The PDK used here is IHP SG13G2 with a modified .lib file: the timing, capacitance and power values were changed, while the .lef, .gds and wire RC files are unchanged. All results below are for the modified .lib, and differ from what the original PDK gives.

File: src/rtl/alu_cmd_sequencer.sv
// Queued command driver for an 8-bit fixed-latency ALU with valid/ready on both sides.
// Optional ALU_SELF_CHECK_EN adds a reference model that flags a sticky mismatch.
module alu_cmd_sequencer #(
  parameter int DEPTH   = 4,
  parameter int ALU_LAT = 2
) (
  input  logic       clk,
  input  logic       rst,
  input  logic       cmd_valid,
  output logic       cmd_ready,
  input  logic [7:0] cmd_a,
  input  logic [7:0] cmd_b,
  input  logic [2:0] cmd_func,
  output logic [7:0] alu_a,
  output logic [7:0] alu_b,
  output logic [2:0] alu_func,
  input  logic [7:0] alu_out,
  input  logic       alu_carry,
  output logic       rsp_valid,
  input  logic       rsp_ready,
  output logic [7:0] rsp_data,
  output logic       rsp_carry,
  output logic [2:0] rsp_func,
  output logic       busy,
  output logic       mismatch
);

  localparam int AW = $clog2(DEPTH);

  typedef enum logic [1:0] {
    S_IDLE,
    S_WAIT,
    S_RESP
  } state_t;

  state_t state, state_nxt;

  logic [18:0]   mem [DEPTH];
  logic [AW-1:0] wr_ptr, rd_ptr;
  logic [AW:0]   count;
  logic [3:0]    lat_cnt;

  logic push, pop, lat_done;
  logic issue, capture, release_rsp;

  assign cmd_ready = (count != (AW+1)'(DEPTH));
  assign push      = cmd_valid && cmd_ready;
  assign lat_done  = (lat_cnt == 4'(ALU_LAT - 1));
  assign busy      = (state != S_IDLE) || (count != '0);

  always_ff @(posedge clk or posedge rst) begin
    if (rst) state <= S_IDLE;
    else     state <= state_nxt;
  end

  always_comb begin
    state_nxt = state;
    unique case (state)
      S_IDLE: if (count != '0) state_nxt = S_WAIT;
      S_WAIT: if (lat_done) state_nxt = S_RESP;
      S_RESP: if (rsp_ready) state_nxt = S_IDLE;
      default: state_nxt = S_IDLE;
    endcase
  end

  always_comb begin
    issue       = 1'b0;
    capture     = 1'b0;
    release_rsp = 1'b0;
    unique case (state)
      S_IDLE: issue = (count != '0);
      S_WAIT: capture = lat_done;
      S_RESP: release_rsp = rsp_ready;
      default: ;
    endcase
  end

  assign pop = issue;

  // Storage has no reset: occupancy is tracked by count alone.
  always_ff @(posedge clk) begin
    if (push) mem[wr_ptr] <= {cmd_a, cmd_b, cmd_func};
  end

  always_ff @(posedge clk or posedge rst) begin
    if (rst) begin
      wr_ptr <= '0;
      rd_ptr <= '0;
      count  <= '0;
    end else begin
      if (push) wr_ptr <= wr_ptr + 1'b1;
      if (pop)  rd_ptr <= rd_ptr + 1'b1;
      unique case ({push, pop})
        2'b10:   count <= count + 1'b1;
        2'b01:   count <= count - 1'b1;
        default: count <= count;
      endcase
    end
  end

  always_ff @(posedge clk or posedge rst) begin
    if (rst) begin
      alu_a     <= '0;
      alu_b     <= '0;
      alu_func  <= '0;
      lat_cnt   <= '0;
      rsp_valid <= 1'b0;
      rsp_data  <= '0;
      rsp_carry <= 1'b0;
      rsp_func  <= '0;
    end else begin
      if (issue) begin
        {alu_a, alu_b, alu_func} <= mem[rd_ptr];
        lat_cnt <= '0;
      end else if (state == S_WAIT) begin
        lat_cnt <= lat_cnt + 1'b1;
      end
      if (capture) begin
        rsp_data  <= alu_out;
        rsp_carry <= alu_carry;
        rsp_func  <= alu_func;
        rsp_valid <= 1'b1;
      end else if (release_rsp) begin
        rsp_valid <= 1'b0;
      end
    end
  end

`ifdef ALU_SELF_CHECK_EN
  logic [8:0] ref_res;
  logic       ref_err;

  always_comb begin
    ref_res = '0;
    unique case (alu_func)
      3'b000: ref_res = {1'b0, alu_a} + {1'b0, alu_b};
      3'b001: ref_res = {1'b0, alu_a - alu_b};
      3'b010: ref_res = {1'b0, alu_a};
      3'b011: ref_res = {1'b0, alu_a[6:0], 1'b0};
      3'b100: ref_res = {2'b00, alu_a[7:1]};
      3'b101: ref_res = {1'b0, alu_a & alu_b};
      3'b110: ref_res = {1'b0, ~alu_a};
      3'b111: ref_res = {1'b0, alu_a | alu_b};
      default: ref_res = '0;
    endcase
  end

  // Carry is only meaningful for add.
  assign ref_err = (ref_res[7:0] != alu_out) ||
                   ((alu_func == 3'b000) && (ref_res[8] != alu_carry));

  always_ff @(posedge clk or posedge rst) begin
    if (rst)                    mismatch <= 1'b0;
    else if (capture && ref_err) mismatch <= 1'b1;
  end
`else
  assign mismatch = 1'b0;
`endif

endmodule
File: config.mk
export PLATFORM = ihp-sg13g2
export DESIGN_NAME = alu_cmd_sequencer
export DESIGN_NICKNAME = d
export VERILOG_FILES = /design/src/rtl/alu_cmd_sequencer.sv
export SDC_FILE = /design/constraint.sdc
export NUM_CORES = 1
export LEC_CHECK = 0
export ABC_AREA = 1
export ABC_CLOCK_PERIOD_IN_PS = 1500
export BUFFER_PORTS_ARGS = -buffer_cell sg13g2_buf_2
export CORE_MARGIN = 25
export CORE_UTILIZATION = 59
export CTS_CLUSTER_DIAMETER = 150
export DETAILED_ROUTE_END_ITERATION = 10
export LIB_FILES = /design/modified/sg13g2_stdcell_typ_1p20V_25C.lib
export PLACE_DENSITY_LB_ADDON = 0.2
export SLEW_MARGIN = 20
export SYNTH_ARGS = -nofsm -noshare
export SYNTH_HDL_FRONTEND = slang
export SYNTH_SLANG_ARGS = --single-unit
File: constraint.sdc
create_clock -name clk -period 1.5 [get_ports clk]
set_input_delay 0.15 -clock clk [delete_from_list [all_inputs] [get_ports clk]]
set_output_delay 0.15 -clock clk [all_outputs]
set_load 0.1 [all_outputs]
File: ihp-sg13g2_excerpts/config.mk
# From ihp-sg13g2/config.mk (excerpt)
# A value set with ?= is a default, which the design's own settings replace.
export DONT_USE_CELLS += \
sg13g2_lgcp_1 \
sg13g2_sighold \
sg13g2_slgcp_1 \
sg13g2_dfrbp_2
export CORE_MARGIN ?= 17.5
export PLACE_DENSITY ?= 0.65
export MIN_ROUTING_LAYER    ?= Metal2
export MAX_ROUTING_LAYER    ?= Metal5
File: ihp-sg13g2_excerpts/tech.lef
# From ihp-sg13g2/lef/sg13g2_tech.lef (excerpt)
LAYER Metal2
  TYPE ROUTING ;
  DIRECTION VERTICAL ;
  PITCH 0.48 ;
  WIDTH 0.20 ;
END Metal2
LAYER Metal3
  TYPE ROUTING ;
  DIRECTION HORIZONTAL ;
  PITCH 0.42 ;
  WIDTH 0.20 ;
END Metal3
LAYER Metal4
  TYPE ROUTING ;
  DIRECTION VERTICAL ;
  PITCH 0.48 ;
  WIDTH 0.20 ;
END Metal4
LAYER Metal5
  TYPE ROUTING ;
  DIRECTION HORIZONTAL ;
  PITCH 0.42 ;
  WIDTH 0.20 ;
END Metal5
# From ihp-sg13g2/lef/sg13g2_stdcell.lef (excerpt)
SITE CoreSite
  CLASS CORE ;
  SIZE 0.48 BY 3.78 ;
END CoreSite
File: ihp-sg13g2_excerpts/setRC.tcl
# From ihp-sg13g2/setRC.tcl (excerpt)
# Resistance in kohm and capacitance in pF, per um of wire. Final timing uses extracted values instead.
set_layer_rc -layer Metal2 -resistance 2.53519E-03 -capacitance 1.69121E-04
set_layer_rc -layer Metal3 -resistance 1.54329E-03 -capacitance 1.82832E-04
set_layer_rc -layer Metal4 -resistance 6.31424E-04 -capacitance 1.66454E-04
set_layer_rc -layer Metal5 -resistance 6.84051E-04 -capacitance 8.57431E-05
set_wire_rc -signal -resistance 2.07259E-03 -capacitance 1.73072E-04
set_wire_rc -clock -resistance 2.48603E-03 -capacitance 1.44812E-04
File: ihp-sg13g2_excerpts/modified/cells.lib
/* modified .lib: these are not the original PDK's values */
/* An excerpt, not the whole library; the values are the modified ones that the flow read. Cells:
   for some kinds of gate, the type with the most instances after synthesis of the first run. It
   also covers part of the worst setup path after synthesis of the first run. Some of that path's
   arcs have their delay table, with only the index points near the path's slews and loads. Further
   tables are examples, with their first few index points only. Everything else is left out. */
/* /design/modified/sg13g2_stdcell_typ_1p20V_25C.lib (modified) */
library (sg13g2_stdcell_typ_1p20V_25C) {
  delay_model : table_lookup;
  capacitive_load_unit (1,pf);
  leakage_power_unit : "1pW";
  time_unit : "1ns";
  voltage_unit : "1V";
  nom_voltage : 1.2;
  power_lut_template (POWER_7x7ds1) {
    variable_1 : input_transition_time;
    variable_2 : total_output_net_capacitance;
  }
  lu_table_template (TIMING_DELAY_7x7ds1) {
    variable_1 : input_net_transition;
    variable_2 : total_output_net_capacitance;
  }
  power_lut_template (passive_POWER_7x1ds1) {
    variable_1 : input_transition_time;
  }
  cell (sg13g2_a21oi_1) {
    area : 9.072;
    cell_leakage_power : 108.753;
    pin (Y) {
      direction : "output";
      function : "!((A1*A2)+B1)";
      max_capacitance : 0.3;
      timing () {
        related_pin : "A1";
        timing_sense : negative_unate;
        timing_type : combinational;
        cell_rise (TIMING_DELAY_7x7ds1) {
          index_1 ("0.0186, 0.0966, 0.174");
          index_2 ("0.001, 0.0234, 0.039");
          values ( \
            "0.0469102, 0.178703, 0.268736", \
            "0.0726478, 0.211162, 0.301619", \
            "0.0867366, 0.238452, 0.33006" \
          );
        }
      }
    }
    pin (A1) {
      direction : "input";
      capacitance : 0.00346601;
      rise_capacitance : 0.00343381;
      fall_capacitance : 0.00349821;
    }
    pin (A2) {
      direction : "input";
      capacitance : 0.00350691;
      rise_capacitance : 0.00356019;
      fall_capacitance : 0.00345363;
    }
    pin (B1) {
      direction : "input";
      capacitance : 0.00331003;
      rise_capacitance : 0.00339112;
      fall_capacitance : 0.00322896;
    }
  }
  cell (sg13g2_buf_8) {
    area : 23.5872;
    cell_leakage_power : 380.98;
    pin (X) {
      direction : "output";
      function : "A";
      max_capacitance : 2.4;
      timing () {
        related_pin : "A";
        timing_sense : positive_unate;
        timing_type : combinational;
        cell_fall (TIMING_DELAY_7x7ds1) {
          index_1 ("0.0186, 0.0966, 0.174");
          index_2 ("0.001, 0.1872");
          values ( \
            "0.0806922, 0.164588", \
            "0.128253, 0.213697", \
            "0.159919, 0.248133" \
          );
        }
      }
    }
    pin (A) {
      direction : "input";
      capacitance : 0.0071096;
      rise_capacitance : 0.00722835;
      fall_capacitance : 0.00699086;
    }
  }
  cell (sg13g2_dfrbpq_1) {
    area : 48.9888;
    cell_leakage_power : 239.943;
    pin (Q) {
      direction : "output";
      function : "IQ";
      max_capacitance : 0.3;
      timing () {
        related_pin : "CLK";
        timing_sense : non_unate;
        timing_type : rising_edge;
        cell_fall (TIMING_DELAY_7x7ds1) {
          index_1 ("0.0186, 0.0966, 0.174");
          index_2 ("0.001, 0.0234");
          values ( \
            "0.155828, 0.211209", \
            "0.193813, 0.249322", \
            "0.219349, 0.274828" \
          );
        }
      }
    }
    pin (CLK) {
      direction : "input";
      capacitance : 0.00279738;
      rise_capacitance : 0.00299904;
      fall_capacitance : 0.0025621;
      internal_power () {
        rise_power (passive_POWER_7x1ds1) {
          index_1 ("0.0186, 0.0966, 0.174");
          values ( \
            "0.013919, 0.0134322, 0.0134655" \
          );
        }
      }
    }
    pin (D) {
      direction : "input";
      capacitance : 0.00143382;
      rise_capacitance : 0.00142363;
      fall_capacitance : 0.00144402;
    }
    pin (RESET_B) {
      direction : "input";
      capacitance : 0.00513753;
      rise_capacitance : 0.00514756;
      fall_capacitance : 0.00512916;
    }
    ff (IQ,IQN) {
      clear : "RESET_B'";
      clocked_on : "CLK";
      next_state : "D";
    }
  }
  cell (sg13g2_inv_1) {
    area : 5.4432;
    cell_leakage_power : 42.2121;
    pin (Y) {
      direction : "output";
      function : "!(A)";
      max_capacitance : 0.3;
      timing () {
        related_pin : "A";
        timing_sense : negative_unate;
        timing_type : combinational;
        cell_rise (TIMING_DELAY_7x7ds1) {
          index_1 ("0.0186, 0.0966");
          index_2 ("0.001, 0.0234");
          values ( \
            "0.0246776, 0.101876", \
            "0.0478001, 0.152855" \
          );
        }
      }
    }
    pin (A) {
      direction : "input";
      capacitance : 0.00332624;
      rise_capacitance : 0.00338627;
      fall_capacitance : 0.00326622;
    }
  }
  cell (sg13g2_nand2_1) {
    area : 7.2576;
    pin (Y) {
      direction : "output";
      function : "!(A*B)";
      max_capacitance : 0.3;
      timing () {
        related_pin : "A";
        timing_sense : negative_unate;
        timing_type : combinational;
        cell_fall (TIMING_DELAY_7x7ds1) {
          index_1 ("0.0186, 0.0966");
          index_2 ("0.039, 0.0648, 0.108");
          values ( \
            "0.238611, 0.372275, 0.596149", \
            "0.292325, 0.426192, 0.650146" \
          );
        }
      }
    }
    pin (A) {
      direction : "input";
      capacitance : 0.00285707;
      rise_capacitance : 0.00289836;
      fall_capacitance : 0.00281578;
    }
    pin (B) {
      direction : "input";
      capacitance : 0.00294834;
      rise_capacitance : 0.00306507;
      fall_capacitance : 0.0028316;
    }
  }
  cell (sg13g2_nand3_1) {
    area : 9.072;
    cell_leakage_power : 48.8235;
    pin (Y) {
      direction : "output";
      function : "!(A*B*C)";
      max_capacitance : 0.3;
    }
    pin (A) {
      direction : "input";
      capacitance : 0.00285097;
      rise_capacitance : 0.00288658;
      fall_capacitance : 0.00281536;
    }
    pin (B) {
      direction : "input";
      capacitance : 0.0029794;
      rise_capacitance : 0.00308376;
      fall_capacitance : 0.00287503;
    }
    pin (C) {
      direction : "input";
      capacitance : 0.00294938;
      rise_capacitance : 0.00306925;
      fall_capacitance : 0.00282951;
    }
  }
  cell (sg13g2_nor2_1) {
    area : 7.2576;
    cell_leakage_power : 40.6325;
    pin (Y) {
      direction : "output";
      function : "!(A+B)";
      max_capacitance : 0.3;
      internal_power () {
        related_pin : "B";
        rise_power (POWER_7x7ds1) {
          index_1 ("0.0186, 0.0966");
          index_2 ("0.001, 0.0234, 0.039");
          values ( \
            "0.00178203, 0.00211535, 0.00211735", \
            "0.00171549, 0.00191327, 0.00194161" \
          );
        }
      }
    }
    pin (A) {
      direction : "input";
      capacitance : 0.00249336;
      rise_capacitance : 0.00246999;
      fall_capacitance : 0.00251673;
    }
    pin (B) {
      direction : "input";
      capacitance : 0.00239363;
      rise_capacitance : 0.00245407;
      fall_capacitance : 0.00233318;
    }
  }
  cell (sg13g2_nor3_2) {
    area : 16.3296;
    pin (Y) {
      direction : "output";
      function : "!(A+B+C)";
      max_capacitance : 0.6;
      timing () {
        related_pin : "B";
        timing_sense : negative_unate;
        timing_type : combinational;
        cell_rise (TIMING_DELAY_7x7ds1) {
          index_1 ("0.0186, 0.0966");
          index_2 ("0.001, 0.0468, 0.078");
          values ( \
            "0.0472292, 0.196658, 0.296851", \
            "0.0651478, 0.217896, 0.318484" \
          );
        }
      }
    }
    pin (A) {
      direction : "input";
      capacitance : 0.00472295;
      rise_capacitance : 0.00466901;
      fall_capacitance : 0.00477689;
    }
    pin (B) {
      direction : "input";
      capacitance : 0.00471648;
      rise_capacitance : 0.00471512;
      fall_capacitance : 0.00471782;
    }
    pin (C) {
      direction : "input";
      capacitance : 0.00456892;
      rise_capacitance : 0.00470938;
      fall_capacitance : 0.00442844;
    }
  }
  cell (sg13g2_o21ai_1) {
    area : 9.072;
    cell_leakage_power : 121.574;
    pin (Y) {
      direction : "output";
      function : "!((A1+A2)*B1)";
      max_capacitance : 0.3;
      timing () {
        related_pin : "A1";
        timing_sense : negative_unate;
        timing_type : combinational;
        cell_rise (TIMING_DELAY_7x7ds1) {
          index_1 ("0.0186, 0.0966");
          index_2 ("0.001, 0.0234");
          values ( \
            "0.0528048, 0.176665", \
            "0.0753252, 0.202265" \
          );
        }
      }
      internal_power () {
        related_pin : "B1";
        rise_power (POWER_7x7ds1) {
          index_1 ("0.0186, 0.0966, 0.174");
          index_2 ("0.001, 0.0234");
          values ( \
            "0.00233029, 0.00303695", \
            "0.00211926, 0.00271218", \
            "0.00232328, 0.00251313" \
          );
        }
      }
    }
    pin (A1) {
      direction : "input";
      capacitance : 0.00296696;
      rise_capacitance : 0.00304848;
      fall_capacitance : 0.00288545;
    }
    pin (A2) {
      direction : "input";
      capacitance : 0.00293973;
      rise_capacitance : 0.00310424;
      fall_capacitance : 0.00277522;
    }
    pin (B1) {
      direction : "input";
      capacitance : 0.00282447;
      rise_capacitance : 0.00290367;
      fall_capacitance : 0.00274528;
    }
  }
  cell (sg13g2_or2_1) {
    area : 9.072;
    cell_leakage_power : 74.6817;
    pin (X) {
      direction : "output";
      function : "(A+B)";
      max_capacitance : 0.3;
      timing () {
        related_pin : "A";
        timing_sense : positive_unate;
        timing_type : combinational;
        cell_rise (TIMING_DELAY_7x7ds1) {
          index_1 ("0.0186, 0.0966, 0.174");
          index_2 ("0.001, 0.0234");
          values ( \
            "0.0484754, 0.105213", \
            "0.0804361, 0.137624", \
            "0.101047, 0.158983" \
          );
        }
      }
    }
    pin (A) {
      direction : "input";
      capacitance : 0.0029625;
      rise_capacitance : 0.00295116;
      fall_capacitance : 0.00297383;
    }
    pin (B) {
      direction : "input";
      capacitance : 0.00275654;
      rise_capacitance : 0.00281875;
      fall_capacitance : 0.00269432;
    }
  }
  cell (sg13g2_tiehi) {
    area : 7.2576;
    cell_leakage_power : 42.3883;
    pin (L_HI) {
      direction : "output";
      function : "1";
    }
  }
  cell (sg13g2_xnor2_1) {
    area : 14.5152;
    cell_leakage_power : 177.238;
    pin (Y) {
      direction : "output";
      function : "!(A^B)";
      max_capacitance : 0.3;
      timing () {
        related_pin : "A";
        timing_sense : non_unate;
        timing_type : combinational;
        cell_rise (TIMING_DELAY_7x7ds1) {
          index_1 ("0.0186, 0.0966");
          index_2 ("0.001, 0.0234, 0.039");
          values ( \
            "0.0685391, 0.234883, 0.348197", \
            "0.103242, 0.275415, 0.389188" \
          );
        }
      }
    }
    pin (A) {
      direction : "input";
      capacitance : 0.00584666;
      rise_capacitance : 0.00588118;
      fall_capacitance : 0.00581214;
    }
    pin (B) {
      direction : "input";
      capacitance : 0.00529184;
      rise_capacitance : 0.00531399;
      fall_capacitance : 0.00526969;
    }
  }
}
The following results are with the modified .lib, not the original.
### Cells and area after synthesis of the first run, for the excerpt's cell types

Cells by type
* nor2_1: number 213, area of all instances 1545.9 µm²
* dfrbpq_1: number 121, area of all instances 5927.6 µm²
* inv_1: number 68, area of all instances 370.1 µm²
* o21ai_1: number 62, area of all instances 562.5 µm²
* a21oi_1: number 34, area of all instances 308.4 µm²
* nor3_2: number 22, area of all instances 359.3 µm²
* buf_8: number 16, area of all instances 377.4 µm²
* nand3_1: number 2, area of all instances 18.1 µm²
* nand2_1: number 2, area of all instances 14.5 µm²
* xnor2_1: number 1, area of all instances 14.5 µm²
* or2_1: number 1, area of all instances 9.1 µm²
* tiehi: number 1, area of all instances 7.3 µm²
* types not in the excerpt (11): number 149, area of all instances 1400.7 µm²
* all cells: number 692, area of all instances 10915.4 µm²

### Cell delays on the worst setup path before layout of the first run

OpenSTA, ideal clock, no wires.

* kind: flip-flop to output port
* clock arrival at the launching flip-flop: 0.0000 ns

Arcs
* dfrbpq_1: timing arc CLK->Q, edge in and out rise->fall, input slew 0.0000 ns, load 0.0070 pF, cell delay 0.1616 ns
* buf_8: timing arc A->X, edge in and out fall->fall, input slew 0.0320 ns, load 0.0205 pF, cell delay 0.0977 ns
* nor3_2: timing arc B->Y, edge in and out fall->rise, input slew 0.0304 ns, load 0.0085 pF, cell delay 0.0744 ns
* nand2_1: timing arc A->Y, edge in and out rise->fall, input slew 0.0684 ns, load 0.1000 pF, cell delay 0.5892 ns

* arrival: 0.9228 ns
* data required time: 1.3500 ns
* setup slack: 0.4272 ns

The following results are with the modified .lib, not the original.
==> metrics.md, run 1 <==
| Metric | Value |
|---|---|
| Num CTS Buffers | around 50 |
| Post-synthesis to final-layout area growth | 22.3% |
| Maximum clock rate | ~730 MHz |
| Run status | finished with violations |
| Max Clock Skew | 15.6 ps |
| Initial standard-cell utilization of the core | approximately three fifths |
| Path category of the worst min-delay check | input port to async pin |
| Pin count of the biggest net entering global routing | 17 |
| Site Rows | 35 |
| Vias per std cell | around 5.5 |
| Maxcap violations | 0 |
| Minimum clock period | 1360 ps |
| Actual transition at the worst max-transition pin | 294 ps |
| Chip Height | between 150 and 200 microns |
| Std-Cell Core Area | between 0.015 and 0.02 sq mm |
| Simple-gate area share of the yosys netlist | between 20 and 30% |
| Final setup viols | 0 |
| Initial antenna violation count | 0 |
| Peak supply drop | ~0.015 V |
| Global-route wire length before repair | 35.0 mm |
| Total wire length | roughly 22 mm |
| Setup slack after placement | 233 ps |
| Count of input and output buffers | 65 |
| Register clock-pin slew on the reported worst setup and hold paths | ~50 ps |
| Compound-cell area share of the yosys netlist | about 8% |
| Die Footprint | 0.0346 sq mm |
| Via count of the first global-routing pass | roughly 5400 |
| Post-route setup TNS | 0 ps |
| Required time at the endpoint of the critical path | about 1400 ps |
| RSZ-0062 raised after global routing | no |
| Global route overflow | 0 |
| Crit-path cells | nor3_2, nand2_1, buf_2 |
| First drt pass iteration count | 4 |
| Maximum buffer depth of the clock tree | 3 |
| Diode count | 0 |
| Post-synthesis cell area | roughly 0.011 sq mm |
| Sort of element at the end of the critical path | output port |
| Yosys synthesis warning count | 1 |
| Final routed wire length divided by cell count | ~23 microns |
| Cell leakage power | approximately 240 nW |
| Die X-Extent | between 150 and 200 microns |
| Synthesized-area fraction occupied by xor and xnor cells | less than 1% |
| Final max-slew violation count | 0 |
| Gate count of the mapped netlist | 692 |
| Cell with the biggest individual delay on the critical path | buf_2 |
| TritonCTS clock tree | built |
| Violated checks | max-fanout violations |
| Startpoint of the worst setup timing path | count[0]$_DFFE_PP0P_ |
| Routability Congestion | 0.555 |
| Clock latency on the worst-skew pair | 530 ps |
| Dominant combinational cell family by area after synthesis | simple AND/OR/NAND/NOR gates |
| Worst Setup Slack, final | about 140 ps |
| Master cell of the clock root buffer | buf_4 |
| Share of synthesized area spent on multiplexers | 0% |
| Post-layout net count | 968 |
| Sequential share of the synthesized area | 54.3% |
| Number of nets with antenna violations after detailed routing | 0 |
| Total Routing Usage GR | roughly 8.8% |
| Power Density | roughly 1300 mW/mm^2 |
| Routed via count | a little over 5000 |
| Critical path class | register to output port |
| Stage delay of the slowest cell on the critical path | approximately 260 ps |
| Number of setup buffers added after CTS | 0 |
| Number of tapcells | 0 |
| Avg Synthesized Cell Area | ~16 sq um |
| Part of the cycle the worst path needs | between 90% and 100% |
| Worst-case reg-to-reg path depth | 10 |
| Critical path data arrival time | around 1200 ps |
| DP HPWL | 15.6 mm |
| CP startpoint kind | register |
| Count of endpoints failing hold in the final timing report | 0 |
| Worst max-slew margin expressed relative to the limit | just under 90% |
| Count of distinct cell types in the synthesized netlist | 23 |
| Clock sink total | about 120 |
| Max-fanout violation count | 1 |
| Number of placed I/O pins | 67 |
| Worst-path fanout max | 6 |
| Post-Route Utilization | between 70% and 80% |
| Number of remaining DRC errors | 0 |
| Flops & latches, synth | 121 |
| First-iteration detailed-routing DRC count | 318 |
| H-tree levels | 5 |
| Launch point of the worst reg-to-reg path | count[2]$_DFFE_PP0P_ |
| Fraction of final layout cells with drive strength greater than 1 | 18.5% |
[path summary, 6_finish.rpt]
path                                   endpoint  slack, ps
setup / recovery                           busy        140
max in group asynchronous  alu_b[1]$_DFFE_PP0P_       1050
setup reg to reg           mem[3][13]$_DFFE_PP_        220
min in group clk            mem[1][1]$_DFFE_PP_        270
hold / removal             alu_a[4]$_DFFE_PP0P_        120
hold reg to reg             mem[1][1]$_DFFE_PP_        270
[metrics by stage]
stage	instances	instance area, sq um	power, mW	hold slack (ps)
floorplan	767	11500	12.9	250
global placement	855	11900	13.7	258
detailed placement	855	11900	13.9	260
CTS	941	13300	16.8	108
global route	941	13300	17.6	123
finish	941	13300	16.8	120
[synthesized netlist by cell type, drive strengths merged]
cell    instances  area, sq um
dfrbpq        121         5930
inv            74          421
nor2b           5         45.4
nor3          104         1100
a22oi           1         10.8
a21oi          34          308
or2             1         9.07
o21ai          62          562
nor2          232         1750
tiehi           1         7.26
xnor2           1         14.5
buf            50          691
nand3           2         18.1
nor4            1         21.8
nand2           2         14.5
tielo           1         7.26
[cells by family after synthesis]
group | after synthesis
AO/OA/AOI/OAI | 97
XOR/XNOR | 1
buffers and inverters | 124
flip-flops | 121
other | 2
AND/OR/NAND/NOR | 347
[where the power goes]
part           switching, mW  internal, mW
combinational           3.69          1.54
clock                  0.931          1.85
sequential             0.574          8.19
total                   5.20          11.6
[what timing repair did]
| item | CTS | global route |
|---|---|---|
| setup endpoints to repair | 0 | 0 |
| endpoints found under the hold margin | 90 | 0 |
| hold buffers | 30 | 0 |
| resized for setup | 0 | 0 |
[cell usage in the layout (no fill, tap or decap)]
cell type and count:
nor2_1 213, dfrbpq_1 121, nor3_1 82, tiehi 76, buf_2 70, inv_1 68, buf_1 68, o21ai_1 62
buf_4 40, a21oi_1 34, dlygate4sd3_1 30, nor3_2 22, nor2_2 19, buf_8 16, nor2b_1 5, inv_2 4
nand3_1 2, nand2_1 2, inv_4 2, nor4_2 1, xnor2_1 1, or2_1 1, a22oi_1 1, tielo 1
[sequential cells by signal, summed over array words and instances (netlist names), 3 cells and up]
signal	count
rsp_data	8
lat_cnt	4
alu_a	8
alu_b	8
count	3
mem	76
alu_func	3
rsp_func	3
[final cells by class]
cell class,count,area (sq um)
Inverter,74,421
Clock buffer,56,958
Tie cell,77,559
Fill cell,777,4560
Timing Repair Buffer,168,1620
Multi-Input combinational cell,445,3860
Sequential cell,121,5930
[routing by layer]
metal / up-vias / share of wire, % / wire length (microns) / track usage [%]
Metal1: 2719 / - / - / -
Metal2: 2320 / 52 / 11400 / 21.8
Metal3: 122 / 44 / 9680 / 14.0
Metal4: 0 / 3.1 / 669 / 0.118
Metal5: - / 0 / 0 / 0
[worst max-delay path, delay by kind of cell (launching register included)]
family / cells / cell delay [ps]
buf+inv: 1 / 260
flops: 1 / 240
simple gates: 2 / 190
Note: power is estimated with default switching activity, not from simulation.
==> run 2, diff against run 1 <==
CORE_MARGIN = 22   (was 25)
RECOVER_POWER = 100   (was unset)
The following results are with the modified .lib, not the original.
==> metrics.md, run 2 (synthesized netlist as in run 1, its figures left out) <==
| Metric | Value |
|---|---|
| Path category of the worst min-delay check | register to register |
| Highest-count cells in the layout ignoring fill and taps | nor2_1 (219), dfrbpq_1 (121), buf_1 (98) |
| Clock latency on the worst-skew pair | around 530 ps |
| Total wire length | around 21 mm |
| Sort of element at the end of the critical path | register |
| Final routed wire length divided by cell count | around 23 microns |
| Count of endpoints failing hold in the final timing report | 0 |
| TritonCTS clock tree | built |
| Startpoint of the worst setup timing path | count[2]$_DFFE_PP0P_ |
| Register clock-pin slew on the reported worst setup and hold paths | about 50 ps |
| DP HPWL | between 15 and 20 mm |
| Global-route wire length before repair | 34.6 mm |
| Hold_ws | ~270 ps |
| Maxcap violations | 0 |
| Routed via count | ~5100 |
| Post-CTS sizing | 0 |
| Max-fanout violation count | 1 |
| Number of placed I/O pins | 67 |
| Actual transition at the worst max-transition pin | between 500 and 600 ps |
| First drt pass iteration count | 4 |
| Number of tapcells | 0 |
| Cell with the biggest individual delay on the critical path | buf_2 |
| Gate family responsible for the most delay along the worst path | buffers and inverters |
| Total Routing Usage GR | about 9% |
| Hold path depth | 2 |
| Sum of internal, switching and leakage power | about 17 mW |
| Global route overflow | 0 |
| Fraction of final layout cells with drive strength greater than 1 | between 10 and 15% |
| Number of remaining DRC errors | 0 |
| FF-to-FF setup slack | about 130 ps |
| Pin count of the biggest net entering global routing | 17 |
| Violated checks | max-fanout violations |
| Maximum buffer depth of the clock tree | 3 |
| CP most frequent cell | nor2_2 |
| Initial antenna violation count | 0 |
| H-tree levels | 5 |
| Num CTS Buffers | 49 |
| Required time at the endpoint of the critical path | between 1500 and 2000 ps |
| Power Density | approximately 1300 mW/mm^2 |
| Launch point of the worst reg-to-reg path | count[2]$_DFFE_PP0P_ |
| Critical path capture point | mem[3][11]$_DFFE_PP_ |
| Part of the cycle the worst path needs | about nine tenths |
| Worst-case reg-to-reg path depth | 10 |
| Via count of the first global-routing pass | roughly 5400 |
| Largest reg by FF count | mem |
| RSZ-0062 raised after global routing | no |
| Die X-Extent | around 180 microns |
| Startpoint of the worst hold path | mem[1][7]$_DFFE_PP_ |
| CP startpoint kind | register |
| Final setup viols | 0 |
| Stage delay of the slowest cell on the critical path | 230 ps |
| Chip Height | between 150 and 200 microns |
| Number of nets with antenna violations after detailed routing | 0 |
| Post-synthesis to final-layout area growth | 21.3% |
| Cell leakage power | 244 nW |
| Largest register FFs | 76 |
| Critical path class | register to register |
| Most common cell after layout, fill and taps aside | nor2_1 |
| Maximum clock rate | 728 MHz |
| Routability Congestion | around 0.55 |
| Clock sink total | 121 |
| Std-Cell Core Area | 0.0180 sq mm |
| Initial standard-cell utilization of the core | 60.7% |
| Post-layout net count | approximately 970 |
| Post-route setup TNS | 0 ps |
| Critical path data arrival time | approximately 1800 ps |
| Minimum clock period | between 1000 and 1500 ps |
| Buffers and inverters on the worst path | 5 |
| Run status | finished with violations |
| Worst-path fanout max | 8 |
| Diode count | 0 |
| Final max-slew violation count | 0 |
| Fillers | 829 |
| Worst flop-to-flop path endpoint | mem[3][11]$_DFFE_PP_ |
| Master cell of the clock root buffer | buf_4 |
| Max Clock Skew | just over 10 ps |
| Vias per std cell | between 5 and 6 |
| Die Footprint | 0.0324 sq mm |
| Site Rows | 35 |
| Total number of cells along the worst setup path | 10 |
| First-iteration detailed-routing DRC count | approximately 210 |
| Peak supply drop | 0.0141 V |
| Worst max-slew margin expressed relative to the limit | roughly three quarters |
| Crit-path cells | inv_1, nor3_2, nor2_1, inv_2, nor2_2, inv_4, buf_1, buf_2, nor3_1, nor2_2 |
| Count of input and output buffers | 65 |
==> run 2: through the flow <==
stage	instances	utilization, %	instance area, sq um	setup slack (ps)
floorplan	767	-	11500	181
global placement	854	66.1	11900	208
detailed placement	854	66.1	11900	181
CTS	941	74.3	13300	120
global route	941	73.7	13200	17.0
finish	941	73.7	13200	125
==> run 2: worst min-delay path by stage <==
stage                                      end
after floorplan            mem[0][0]$_DFFE_PP_
after global placement     mem[0][2]$_DFFE_PP_
after detailed placement   mem[0][3]$_DFFE_PP_
after CTS                  mem[1][7]$_DFFE_PP_
after global routing      state[1]$_DFFE_PP0P_
final                      mem[1][7]$_DFFE_PP_
==> run 2: timing repair <==
item | in CTS | in global routing
hold buffers | 31 | 0
setup buffers | 0 | 0
endpoints found under the hold margin | 92 | 0
==> run 2: power breakdown <==
part / switching, mW / internal (mW) / total (mW)
clock: 0.951 / 1.85 / 2.80
combinational: 3.65 / 1.44 / 5.09
sequential: 0.557 / 8.19 / 8.75
==> run 2: area by class of cell <==
type | count | area (sq um) | share of cell area [%]
sequential | 121 | 5930 | 44.8
multi-input combinational | 445 | 3800 | 28.7
timing repair buffer | 168 | 1570 | 11.9
clock buffer | 56 | 958 | 7.24
tie | 77 | 559 | 4.22
inverter | 74 | 419 | 3.17
==> run 2: worst register-to-register path, stage delays in order (launching register included) <==
cell,delay (ps)
dfrbpq_1,200
inv_1,100
nor3_2,50
nor2_1,150
inv_2,80
nor2_2,80
inv_4,60
buf_1,190
buf_2,230
nor3_1,100
nor2_2,40
==> run 2: metal layers <==
metal	track usage, %	vias up	wire length [microns]
Metal5	0	-	0
Metal3	14.2	93	9490
Metal2	22.9	2332	11400
Metal4	0.151	0	390
Metal1	-	2719	-
==> run 3, diff against run 2 <==
ABC_CLOCK_PERIOD_IN_PS = 1710   (was 1500)
CAP_MARGIN = 10   (was unset)
CORE_UTILIZATION = 60   (was 59)
clock period = 1.71 ns   (was 1.5 ns; I/O delays follow)
The following results are with the modified .lib, not the original.
==> metrics.md, run 3 (synthesized netlist as in run 1, its figures left out) <==
| Metric | Value |
|---|---|
| Run status | finished with violations |
| Violated checks | max-fanout violations |
| Maximum buffer depth of the clock tree | 3 |
| Worst-path fanout max | 8 |
| Master cell of the clock root buffer | buf_4 |
| H-tree levels | 5 |
| Number of placed I/O pins | 67 |
| Initial standard-cell utilization of the core | 61.4% |
| Die X-Extent | between 150 and 200 microns |
| Critical path data arrival time | 1850 ps |
| First-iteration detailed-routing DRC count | about 320 |
| CP startpoint kind | register |
| Cell with the biggest individual delay on the critical path | buf_1 |
| Path category of the worst min-delay check | register to register |
| Final max-slew violation count | 0 |
| Worst flop-to-flop path endpoint | mem[3][12]$_DFFE_PP_ |
| Global route overflow | 0 |
| Count of input and output buffers | 65 |
| Register clock-pin slew on the reported worst setup and hold paths | 50 ps |
| Most common cell after layout, fill and taps aside | nor2_1 |
| Routability Congestion | around 0.51 |
| TritonCTS clock tree | built |
| Cell leakage power | approximately 230 nW |
| Hold_ws | between 200 and 300 ps |
| Minimum clock period | between 1000 and 1500 ps |
| Largest register FFs | 76 |
| Final design area excluding fillers | approximately 0.013 sq mm |
| Post-route setup TNS | 0 ps |
| Hold path depth | 2 |
| Highest-count cells in the layout ignoring fill and taps | nor2_1 (222), dfrbpq_1 (121), buf_1 (99) |
| Num CTS Buffers | 49 |
| Global-route wire length before repair | between 30 and 40 mm |
| Startpoint of the worst setup timing path | count[2]$_DFFE_PP0P_ |
| Vias per std cell | about 5.6 |
| Worst-case reg-to-reg path depth | 10 |
| RSZ-0062 raised after global routing | no |
| Setup slack after placement | between 400 and 500 ps |
| Required time at the endpoint of the critical path | 2130 ps |
| Maxcap violations | 0 |
| Post-layout net count | ~970 |
| Standard cell area after detailed placement | ~0.012 sq mm |
| Clock latency on the worst-skew pair | roughly 540 ps |
| Stage delay of the slowest cell on the critical path | around 250 ps |
| Peak supply drop | between 0.008 and 0.009 V |
| Critical path capture point | mem[3][12]$_DFFE_PP_ |
| Sort of element at the end of the critical path | register |
| Actual transition at the worst max-transition pin | just under 600 ps |
| Pin count of the biggest net entering global routing | 17 |
| Post-CTS sizing | 0 |
| Sum of internal, switching and leakage power | 14.6 mW |
| Std-Cell Core Area | between 0.015 and 0.02 sq mm |
| Worst Setup Slack, final | around 280 ps |
| Part of the cycle the worst path needs | a little over four fifths |
| Register area | a little under 0.006 sq mm |
| Die Footprint | between 0.03 and 0.04 sq mm |
| Number of tapcells | 0 |
| Max-fanout violation count | 1 |
| Routed via count | about 5200 |
| Chip Height | about 180 microns |
| Power Density | 1100 mW/mm^2 |
| Site Rows | 35 |
| Fillers | 819 |
| Launch point of the worst reg-to-reg path | count[2]$_DFFE_PP0P_ |
| Initial antenna violation count | 0 |
| Placed cells | about 850 |
| Final setup viols | 0 |
| Number of nets with antenna violations after detailed routing | 0 |
| Total of hold buffers inserted after clock tree synthesis | 31 |
| Max Clock Skew | 12.5 ps |
| Post-synthesis to final-layout area growth | 21.0% |
| First drt pass iteration count | 4 |
| Count of endpoints failing hold in the final timing report | 0 |
| Number of setup buffers added after CTS | 0 |
| Via count of the first global-routing pass | about 5400 |
| Critical path class | register to register |
| Worst max-slew margin expressed relative to the limit | 76.7% |
| Total wire length | approximately 22 mm |
| Number of remaining DRC errors | 0 |
| Combined area of the multi-input logic cells | about 0.0038 sq mm |
| FF-to-FF setup slack | about 280 ps |
| Number of cells in the finished layout apart from fillers | 938 |
| DP HPWL | around 16 mm |
| Maximum clock rate | between 600 and 700 MHz |
| Total Routing Usage GR | 9.51% |
| Final routed wire length divided by cell count | roughly 23 microns |
| Post-Route Utilization | 74.3% |
| Crit-path cells | inv_1, nor3_2, nor2_2, inv_1, nor2_1, inv_4, buf_1, buf_1, nor3_1, nor2_2 |
| Largest reg by FF count | mem |
| Diode count | 0 |
| Fraction of final layout cells with drive strength greater than 1 | 13.2% |
| Clock sink total | 121 |
[run 3: cell count changes in the layout (fill, tap and decap cells not counted), sizes merged]
cell  delta
buf      -3
[run 3: cell type report]
cell class                 instances  share of cell area (%)
clock buffer                      56                    7.25
inverter                          74                    3.12
multi-input combinational        445                    28.8
sequential                       121                    44.9
tie                               77                    4.23
timing repair buffer             165                    11.7
[run 3: worst min-delay path by stage]
stage | startpoint | end | slack (ps)
6_report | mem[0][3]$_DFFE_PP_ | mem[0][3]$_DFFE_PP_ | 270
5_1_grt | mem[0][14]$_DFFE_PP_ | mem[0][14]$_DFFE_PP_ | 280
4_1_cts | mem[0][14]$_DFFE_PP_ | mem[0][14]$_DFFE_PP_ | 280
3_5_place_dp | mem[0][5]$_DFFE_PP_ | mem[0][5]$_DFFE_PP_ | 260
3_3_place_gp | mem[0][2]$_DFFE_PP_ | mem[0][2]$_DFFE_PP_ | 260
2_1_floorplan | mem[0][0]$_DFFE_PP_ | mem[0][0]$_DFFE_PP_ | 250
[run 3: report_power, final]
group	total [mW]	internal [mW]	switching, mW
Combinational	4.44	1.25	3.20
Clock	2.45	1.63	0.820
Sequential	7.69	7.19	0.500
[run 3: critical path: cells and delay by family, from the launching register on]
family                 cells  cell delay [ps]
and+or+nand+nor            5              450
DFF                        1              200
buffers and inverters      5              690
[run 3: routing by layer]
metal	wire length [microns]	global-route usage [%]
Metal5	7	0
Metal4	849	0.304
Metal3	9740	14.8
Metal2	11100	24.1
